<file path="config.mk">
export PLATFORM = ihp-sg13g2
export DESIGN_NAME = mdu_arbiter
export DESIGN_NICKNAME = d
export VERILOG_FILES = /design/src/rtl/mdu_arbiter_pkg.sv /design/src/rtl/mdu_arbiter_rr_arbiter.sv /design/src/rtl/mdu_arbiter.sv
export SDC_FILE = /design/constraint.sdc
export NUM_CORES = 1
export LEC_CHECK = 0
export ABC_AREA = 1
export BUFFER_PORTS_ARGS = -buffer_cell sg13g2_buf_4
export CAP_MARGIN = 40
export CELL_PAD_IN_SITES_DETAIL_PLACEMENT = 1
export CELL_PAD_IN_SITES_GLOBAL_PLACEMENT = 2
export CORE_ASPECT_RATIO = 1.25
export CORE_UTILIZATION = 32
export DETAILED_ROUTE_END_ITERATION = 7
export HOLD_SLACK_MARGIN = 0.08
export PLACE_DENSITY_LB_ADDON = 0.2
export SYNTH_ARGS = -nofsm -noshare
export SYNTH_HDL_FRONTEND = slang
export SYNTH_SLANG_ARGS = --single-unit
</file>
<file path="constraint.sdc">
create_clock -name clk -period 1.6 [get_ports clk]
set_input_delay 0.32 -clock clk [delete_from_list [all_inputs] [get_ports clk]]
set_output_delay 0.32 -clock clk [all_outputs]
set_load 0.005 [all_outputs]
</file>
<file path="src/rtl/mdu_arbiter_pkg.sv">
// Shared micro-op encoding plus the arbiter-side state and request types.
// Latency: n/a (types only).
// Backpressure: n/a (types only).
package micro_ops;
    // Non-MDU ops share the encoding space; the arbiter forwards any value.
    typedef enum logic [4:0] {
        OP_NOP    = 5'd0,
        OP_ADD    = 5'd1,
        OP_MUL    = 5'd8,
        OP_MULH   = 5'd9,
        OP_MULHSU = 5'd10,
        OP_MULHU  = 5'd11,
        OP_DIV    = 5'd12,
        OP_DIVU   = 5'd13,
        OP_REM    = 5'd14,
        OP_REMU   = 5'd15,
        OP_CLMUL  = 5'd16,
        OP_CLMULH = 5'd17,
        OP_CLMULR = 5'd18
    } op_t;
endpackage

package bundle;
    import micro_ops::*;

    typedef enum logic [1:0] {
        IDLE  = 2'd0,
        START = 2'd1,
        WAIT  = 2'd2,
        RESP  = 2'd3
    } mdu_arb_state_t;

    typedef struct packed {
        op_t         op;
        logic [31:0] rs1;
        logic [31:0] rs2;
    } mdu_req_t;
endpackage

</file>
<file path="src/rtl/mdu_arbiter_rr_arbiter.sv">
// Round-robin one-hot grant; search starts one past last_grant and wraps.
// Latency: purely combinational.
// Backpressure: none; the caller decides whether the grant is consumed.
module rr_arbiter #(
    parameter int N = 2,
    localparam int IW = (N > 1) ? $clog2(N) : 1
) (
    input  logic [N-1:0]  req,
    input  logic [IW-1:0] last_grant,
    output logic [N-1:0]  grant
);

    logic [IW-1:0] idx;
    logic          found;

    // Walk the requesters in rotated order and keep the first active one.
    always_comb begin
        grant = '0;
        found = 1'b0;
        idx   = '0;
        for (int i = 1; i <= N; i++) begin
            idx = IW'((int'(last_grant) + i) % N);
            if (!found && req[idx]) begin
                grant[idx] = 1'b1;
                found      = 1'b1;
            end
        end
    end

endmodule

</file>
<file path="src/rtl/mdu_arbiter.sv">
// Shares one iterative MDU between NUM_REQ requesters and routes results back to the issuer.
// Latency: accept T -> unit_start T+1 -> unit_done T+1+L -> resp_valid T+2+L.
// Backpressure: req_ready only in IDLE; one op in flight; flush aborts, watchdog kills after TIMEOUT.
module mdu_arbiter
    import micro_ops::*;
    import bundle::*;
#(
    parameter int NUM_REQ = 2,
    parameter int TIMEOUT = 64
) (
    input  logic               clk,
    input  logic               rst,
    input  logic               flush,
    input  logic [NUM_REQ-1:0] req_valid,
    output logic [NUM_REQ-1:0] req_ready,
    input  op_t                req_op  [NUM_REQ],
    input  logic [31:0]        req_rs1 [NUM_REQ],
    input  logic [31:0]        req_rs2 [NUM_REQ],
    output logic               unit_start,
    output logic               unit_kill,
    output op_t                unit_op,
    output logic [31:0]        unit_rs1,
    output logic [31:0]        unit_rs2,
    input  logic               unit_done,
    input  logic [31:0]        unit_result,
    output logic [NUM_REQ-1:0] resp_valid,
    output logic [31:0]        resp_data,
    output logic               timeout_err,
    output logic               busy
);

    localparam int IW = (NUM_REQ > 1) ? $clog2(NUM_REQ) : 1;
    localparam int CW = (TIMEOUT > 2) ? $clog2(TIMEOUT) : 1;

    mdu_arb_state_t     state_q, state_d;
    logic [IW-1:0]      last_q, last_d;
    logic [IW-1:0]      owner_q, owner_d;
    logic [CW-1:0]      cnt_q, cnt_d, cnt_inc;
    mdu_req_t           req_q, req_d;
    logic [31:0]        resp_data_q, resp_data_d;
    logic [NUM_REQ-1:0] resp_vld_q, resp_vld_d;
    logic               start_q, start_d;
    logic               kill_q, kill_d;
    logic               tmo_q, tmo_d;
    logic [NUM_REQ-1:0] grant;
    logic [IW-1:0]      win;

    rr_arbiter #(.N(NUM_REQ)) u_rr (
        .req        (req_valid),
        .last_grant (last_q),
        .grant      (grant)
    );

    // Encode the one-hot grant as an owner index.
    always_comb begin
        win = '0;
        for (int i = 0; i < NUM_REQ; i++) begin
            if (grant[i]) win = IW'(i);
        end
    end

    // Watchdog count saturates so a stuck unit can never wrap it back below the limit.
    assign cnt_inc = (&cnt_q) ? cnt_q : cnt_q + 1'b1;

    // Sequencer: grant in IDLE, start pulse, wait for done or watchdog, return result.
    always_comb begin
        state_d     = state_q;
        last_d      = last_q;
        owner_d     = owner_q;
        cnt_d       = cnt_q;
        req_d       = req_q;
        resp_data_d = resp_data_q;
        resp_vld_d  = '0;
        start_d     = 1'b0;
        kill_d      = 1'b0;
        tmo_d       = 1'b0;
        case (state_q)
            IDLE: begin
                if (!flush && (|grant)) begin
                    req_d   = '{op: req_op[win], rs1: req_rs1[win], rs2: req_rs2[win]};
                    owner_d = win;
                    start_d = 1'b1;
                    state_d = START;
                end
            end
            START: begin
                state_d = flush ? IDLE : WAIT;
                cnt_d   = '0;
            end
            WAIT: begin
                if (flush) begin
                    kill_d  = 1'b1;
                    state_d = IDLE;
                end else if (unit_done) begin
                    resp_data_d         = unit_result;
                    resp_vld_d[owner_q] = 1'b1;
                    state_d             = RESP;
                end else if (cnt_inc == CW'(TIMEOUT - 1)) begin
                    kill_d  = 1'b1;
                    tmo_d   = 1'b1;
                    cnt_d   = cnt_inc;
                    state_d = IDLE;
                end else begin
                    cnt_d = cnt_inc;
                end
            end
            RESP: begin
                // A flushed response leaves the round-robin pointer where it was.
                if (!flush) last_d = owner_q;
                state_d = IDLE;
            end
            default: state_d = IDLE;
        endcase
    end

    // State and output registers with synchronous active-low reset.
    always_ff @(posedge clk) begin
        if (!rst) begin
            state_q     <= IDLE;
            last_q      <= IW'(NUM_REQ - 1);
            owner_q     <= '0;
            cnt_q       <= '0;
            req_q       <= '0;
            resp_data_q <= '0;
            resp_vld_q  <= '0;
            start_q     <= 1'b0;
            kill_q      <= 1'b0;
            tmo_q       <= 1'b0;
        end else begin
            state_q     <= state_d;
            last_q      <= last_d;
            owner_q     <= owner_d;
            cnt_q       <= cnt_d;
            req_q       <= req_d;
            resp_data_q <= resp_data_d;
            resp_vld_q  <= resp_vld_d;
            start_q     <= start_d;
            kill_q      <= kill_d;
            tmo_q       <= tmo_d;
        end
    end

    // Start and response pulses live in the START/RESP cycle itself, so a flush
    // arriving in that cycle can only cancel them by masking the registered pulse.
    assign req_ready   = (state_q == IDLE && !flush) ? grant : '0;
    assign unit_start  = start_q & ~flush;
    assign resp_valid  = resp_vld_q & {NUM_REQ{~flush}};
    assign unit_kill   = kill_q;
    assign timeout_err = tmo_q;
    assign unit_op     = req_q.op;
    assign unit_rs1    = req_q.rs1;
    assign unit_rs2    = req_q.rs2;
    assign resp_data   = resp_data_q;
    assign busy        = (state_q != IDLE);

endmodule

</file>
==> results of run 1 <==
==> critical path, stage by stage, from the launching register on <==
cell	delay (ns)
dfrbpq_1	0.20
a21oi_2	0.19
inv_2	0.12
nor2_1	0.11
buf_4	0.12
==> cell families (layout without fill, tap and decap cells) <==
group,after synthesis,after routing
xor+xnor,2,2
compound gates,288,288
simple gates,119,119
flops,116,116
other cells,1,116
buf+inv,96,471
==> cell usage after synthesis <==
library cell  count
a21oi_1         180
a21oi_2           2
a22oi_1           1
and3_1            1
buf_1            16
buf_16            1
buf_2            19
buf_4            11
buf_8             6
dfrbpq_1        116
inv_1            39
inv_2             1
inv_4             2
inv_8             1
nand2_1          86
nand2_2           3
nand2b_1          1
nand3_1           7
nand3b_1          1
nor2_1            7
nor2_2            2
nor2b_1           5
nor2b_2           2
nor3_2            4
o21ai_1         105
tiehi             1
xnor2_1           1
xor2_1            1
==> stage by stage <==
step	util, %	hold WS [ns]	total power, uW	area [um2]	instances
4_1_cts	53.5	0.0990	9270	16700	1112
5_1_grt	53.5	0.0913	9510	16700	1112
2_1_floorplan	-	0.259	4510	11000	737
6_report	53.5	0.124	9200	16700	1112
3_5_place_dp	48.5	0.274	5050	15200	1051
3_3_place_gp	48.5	0.272	5040	15200	1051
==> flip-flops by register name (all words and copies together), names as in the netlist, 2 cells and up <==
register    cells
resp_vld_q      2
unit_rs1       32
state_q         2
cnt_q           6
resp_data      32
unit_op         5
unit_rs2       32
==> worst max-delay path by stage <==
| stage | endpoint | slack (ns) |
|---|---|---|
| after CTS | req_ready[1] | 0.11 |
| final | req_ready[1] | 0.17 |
| after floorplan | req_ready[1] | 0.55 |
| after detailed placement | unit_rs2[27]$_SDFFE_PN0P_ | 0.14 |
| after global placement | unit_rs2[26]$_SDFFE_PN0P_ | 0.13 |
| after global routing | req_ready[1] | 0.02 |
==> layer usage <==
metal,up-vias,GRT usage [%],share of wire [%]
Metal1,3072,-,-
Metal2,2531,22.8,53
Metal3,42,14.7,45
Metal4,0,0.284,2.0
Metal5,-,0,0
==> power groups by stage <==
stage | Sequential [uW] | Clock, uW | Combinational [uW]
3_3_place_gp | 4220 | 0 | 826
3_5_place_dp | 4220 | 0 | 829
4_1_cts | 4190 | 4240 | 834
2_1_floorplan | 4210 | 0 | 301
5_1_grt | 4200 | 4400 | 911
6_report | 4190 | 4180 | 827
==> layout make-up <==
type                    count  area [um2]  area share (%)
inverters                  43         259            1.55
repair buffers            367        4780            28.5
tie cells                 116         842            5.03
flip-flops and latches    116        5680            33.9
clock inverters            12        65.3           0.390
multi-input cells         409        3620            21.6
clock buffers              49        1500            8.98
==> out/metrics.yaml, run 1 <==
route:
  metal3_length_um: 14100
  drtIter0Drc: 259
  via_per_inst: 5.08
  wire_per_inst_um: 28.1
  vias: 5645
  drt_pass1_iterations: 4
  wl_metal4_um: 616
  wirelength_metal2_um: 16500
  route.antenna.remaining_nets: 0
  wl_um: 31200
  drc_errors: 0
clock_network:
  cts_buffers: 49
  clk-insertion-delay-late_ns: 0.37
  holdBufCountCts: 0
  clk_pin_slew_ns: 0.03
  htree_num_levels: 5
  cts_tree: "built"
  clockBufferDepth: 3
  cts_root_buffer: "buf_8"
  cts_resized: 0
  cts_setup_buffers: 0
  clock-sinks: 116
setup_path:
  startpoint: "last_q$_SDFFE_PN1P_"
  cp-start-kind: "flip-flop"
  crit_path_end_kind: "output port"
  rr_worst_depth: 7
  cp.arrival_ns: 1.11
  cp_max_fo: 6
  worstSetupPathType: "reg -> out"
  r2r_start: "state_q[1]$_SDFFE_PN0P_"
  reg2reg_slack_ns: 0.29
  cp_data_required_time_ns: 1.28
  regToRegEndpoint: "unit_rs2[27]$_SDFFE_PN0P_"
synth:
  syn_avg_cell_area_um2: 16.4
  synth_comb_area_leader: "compound AO/OA/AOI/OAI gates"
  netlist_instances: 622
  ys_seq_elements: 116
  synth_cell_type_count: 28
  synthMuxAreaShare_pct: 0
  synthesis.yosys.warnings: 1
  yosysTopAreaCell: "dfrbpq_1"
  synth_compound_area_share_pct: 25.7
  yosysTopAreaCellShare_pct: 55.7
  synth_seq_area_share_pct: 55.7
  yosys-top-cells-area: "dfrbpq_1 56%, a21oi_1 16%, o21ai_1 9.3%"
  synth_simple_gate_area_share_pct: 9.44
  synth-xor-area-share_pct: 0.285
  syn_area_um2: 10200
floorplanning:
  start_util_pct: 32.6
  core_um2: 31300
  die_y_um: 235
  ioPinCount: 285
  tap_cells: 0
  rows: 52
  die_x_um: 195
  die_area_um2: 45700
hold_path:
  min_path_cells: 3
  hold_path.startpoint: "req_rs1[3]"
  min_to: "unit_rs1[3]$_SDFFE_PN0P_"
  hold_path_class: "in -> reg"
sta:
  final_hold_viol_count: 0
  finalSetupViolations: 0
  fin_worst_skew_ns: 0.00843
  slew_violations: 0
  slew_headroom_pct: 90.5
  setup_tns_ns: 0
  tightest_slew_ns: 0.239
  period_minus_slack_ns: 1.43
  setup_slack_ns: 0.171
  grt_setup_unrepaired: "no"
  clock.fmax_mhz: 700
  drv_fanout: 1
  fin_crit_sh_pct: 89.3
cells_and_area:
  fill_cells: 2109
  diodes: 0
  most-common-layout-cells: "286 x buf_4, 180 x a21oi_1, 116 x dfrbpq_1, 116 x tiehi, 105 x o21ai_1"
  final_nets: 1278
  synthToLayoutAreaGrowth_pct: 64.1
  layout_commonest_cell: "buf_4"
  drive_gt1_share_pct: 32.7
run:
  drv_cap: 0
power:
  power_density_nw_per_um2: 549
  peakVddDrop_uv: 6450
  p_leak_uw: 0.957
  clock_power_share_pct: 45.4
  swShare_pct: 17.7
  intPower_uw: 7570
  power.share.sequential_pct: 45.6
  p_comb_share_pct: 9.0
  switchingPower_uw: 1630
global_routing:
  antenna_found_initial: 0
  grt.overflow.total: 0
  grt_pass1_wl_um: 46700
  grt_start_max_net_pins: 17
  grt_usage_pct: 9.21
  grt_pass1_vias: 6442
run_status:
  violations: "max-fanout violations"
  outcome: "finished with violations"
place:
  place_hpwl_um: 25600
  io_buffers: 284
  dpl_worst_slack_ns: 0.136
  gpl.final_weighted_congestion: 0.589
No activity file was read; power rests on OpenSTA's default activity.
==> inputs of run 2 (changes only) <==
- CORE_ASPECT_RATIO: 1.25 -> unset
- CTS_BUF_LIST: unset -> sg13g2_buf_8 sg13g2_buf_16
- PLACE_DENSITY: unset -> 0.9
- PLACE_DENSITY_LB_ADDON: 0.2 -> unset
==> run 2 against run 1 <==
Effect of this change: the flow still finishes with violations (max-fanout violations); via count up 1.1%; cell count down 0.18%; register-to-register slack about the same; non-clock buffer count down 2; clock-buffer cell count unchanged; clock skew down 0.0046 ns; sequential share of layout area about the same; core utilization up 0.68 points; largest cell class unchanged.
==> out/metrics.yaml, run 2 (synthesis gave the netlist of run 1 again) <==
run_status:
  outcome: "finished with violations"
  violations: "max-fanout violations"
route:
  wirelength_metal2_um: 16700  # +1.1%
  wl_um: 32000  # +2.7%
  via_per_inst: 5.14  # +1.3%
  metal3_length_um: 15100  # +6.8%
  wl_metal4_um: 298  # -52%
  drc_errors: 0  # unchanged
  vias: 5707  # +1.1%
  route.antenna.remaining_nets: 0  # unchanged
  wire_per_inst_um: 28.9  # +2.8%
  drtIter0Drc: 199  # -23%
  drt_pass1_iterations: 4  # unchanged
power:
  peakVddDrop_uv: 10300  # +60%
  power_density_nw_per_um2: 549  # about the same
  p_leak_uw: 0.926  # -3.3%
sta:
  grt_setup_unrepaired: "no"
  drv_fanout: 1  # unchanged
  setup_tns_ns: 0  # unchanged
  finalSetupViolations: 0  # unchanged
  tightest_slew_ns: 0.237  # -0.00224 ns
  clock.fmax_mhz: 729  # +4.1%
  fin_crit_sh_pct: 85.8  # -3.6 points
  fin_worst_skew_ns: 0.00384  # -0.00460 ns
  final_hold_viol_count: 0  # unchanged
  period_minus_slack_ns: 1.37  # -0.0569 ns
  slew_violations: 0  # unchanged
  slew_headroom_pct: 90.6  # about the same
hold_path:
  hold_path_class: "in -> reg"
  hold_path.startpoint: "req_rs1[30]"
global_routing:
  grt_pass1_wl_um: 47300  # +1.2%
  grt_pass1_vias: 6405  # -0.57%
  antenna_found_initial: 0  # unchanged
  grt.overflow.total: 0  # unchanged
  use_metal4_pct: 0.0678  # -0.22 points
  grt_usage_pct: 9.32  # +0.11 points
  metal2_usage_pct: 22.1  # -0.64 points
  use_metal3_pct: 15.7  # +0.94 points
  grt_start_max_net_pins: 17  # unchanged
  busiest_layer: "Metal2"
cells_and_area:
  drive_gt1_share_pct: 33.4  # +0.69 points
  fill_cells: 2109  # unchanged
  regArea_um2: 5680  # unchanged
  synthToLayoutAreaGrowth_pct: 64.3
  final_util_pct: 54.1  # +0.68 points
  most-common-layout-cells: "290 x buf_4, 180 x a21oi_1, 116 x dfrbpq_1, 116 x tiehi, 105 x o21ai_1"
  diodes: 0  # unchanged
  final_nets: 1276  # -0.16%
  layout_commonest_cell: "buf_4"
  multiInputGateArea_um2: 3620  # unchanged
clock_network:
  cts_buffers: 49  # unchanged
  cts_setup_buffers: 0  # unchanged
  holdBufCountCts: 0  # unchanged
  clk_pin_slew_ns: 0.02  # about the same
  clock-sinks: 116  # unchanged
  clk-insertion-delay-late_ns: 0.36  # about the same
  cts_tree: "built"
  cts_resized: 0  # unchanged
  clockBufferDepth: 3  # unchanged
  cts_root_buffer: "buf_8"
  htree_num_levels: 5  # unchanged
setup_path:
  r2r_start: "state_q[1]$_SDFFE_PN0P_"
  startpoint: "state_q[1]$_SDFFE_PN0P_"
  path_buf_inv: 1  # -1
  cpPeakStageDelay_ns: 0.23  # +0.03 ns
  cp.arrival_ns: 1.05  # -0.06 ns
  crit_chain: "nor2_2 > nand2_1 > nor2_1 > buf_4"
  cp_data_required_time_ns: 1.28  # about the same
  slowest_stage: "dfrbpq_1"
  worstSetupPathType: "reg -> out"
  crit_family: "simple AND/OR/NAND/NOR gates"
  cp_max_fo: 6  # unchanged
  cp-start-kind: "flip-flop"
  crit_path_end_kind: "output port"
floorplanning:
  core_um2: 31000  # -1.1%
  ioPinCount: 285  # unchanged
  die_x_um: 214  # +9.7%
  die_area_um2: 45600  # -0.17%
  die_y_um: 214  # -9.0%
  start_util_pct: 32.9  # +0.38 points
  tap_cells: 0  # unchanged
  rows: 46  # -12%
place:
  io_buffers: 284  # unchanged
  gpl.final_weighted_congestion: 0.591  # +0.39%
  place_hpwl_um: 26000  # +1.8%
run:
  drv_cap: 0  # unchanged
[run 2: changes by cell type in the layout (fill, tap and decap cells not counted)]
cell,previous run,this run
buf_4,286,290
buf_1,69,60
buf_2,11,14
[run 2: path summary, 6_finish.rpt]
check	end	slack (ns)	cells past startpoint
max	req_ready[1]	0.23	4
min	unit_rs1[30]$_SDFFE_PN0P_	0.13	3
max reg2reg	unit_rs2[21]$_SDFFE_PN0P_	0.30	8
min reg2reg	resp_vld_q[0]$_SDFF_PP0_	0.28	1
[run 2: power by group]
group | switching, uW | internal [uW] | total (uW)
combinational | 378 | 461 | 839
sequential | 63.1 | 4130 | 4190
clock | 1190 | 2980 | 4170
[run 2: area by class of cell]
class                   count  share of cell area [%]
tie cells                 116                    5.02
clock buffers              49                    8.97
clock inverters            12                   0.390
flip-flops and latches    116                    33.9
repair buffers            365                    28.6
inverters                  43                    1.55
multi-input cells         409                    21.6
[run 2: worst min-delay path, cell delays in order]
cell	delay, ns
buf_4	0.06
nand2_1	0.03
a21oi_1	0.05
[run 2: per-layer routing]
layer,part of all wire [%],up-vias
Metal1,-,3064
Metal2,52,2594
Metal3,47,49
Metal4,0.93,0
Metal5,0,-
[run 2: per-stage QoR]
step / power, uW / hold WS, ns / std cells / setup slack (ns) / cell area, um2
final: 9200 / 0.126 / 1110 / 0.228 / 16800
after global routing: 9510 / 0.101 / 1110 / 0.134 / 16800
after CTS: 9270 / 0.104 / 1110 / 0.218 / 16800
after detailed placement: 5060 / 0.272 / 1049 / 0.148 / 15200
after global placement: 5040 / 0.269 / 1049 / 0.246 / 15200
after floorplan: 4510 / 0.259 / 737 / 0.545 / 11000
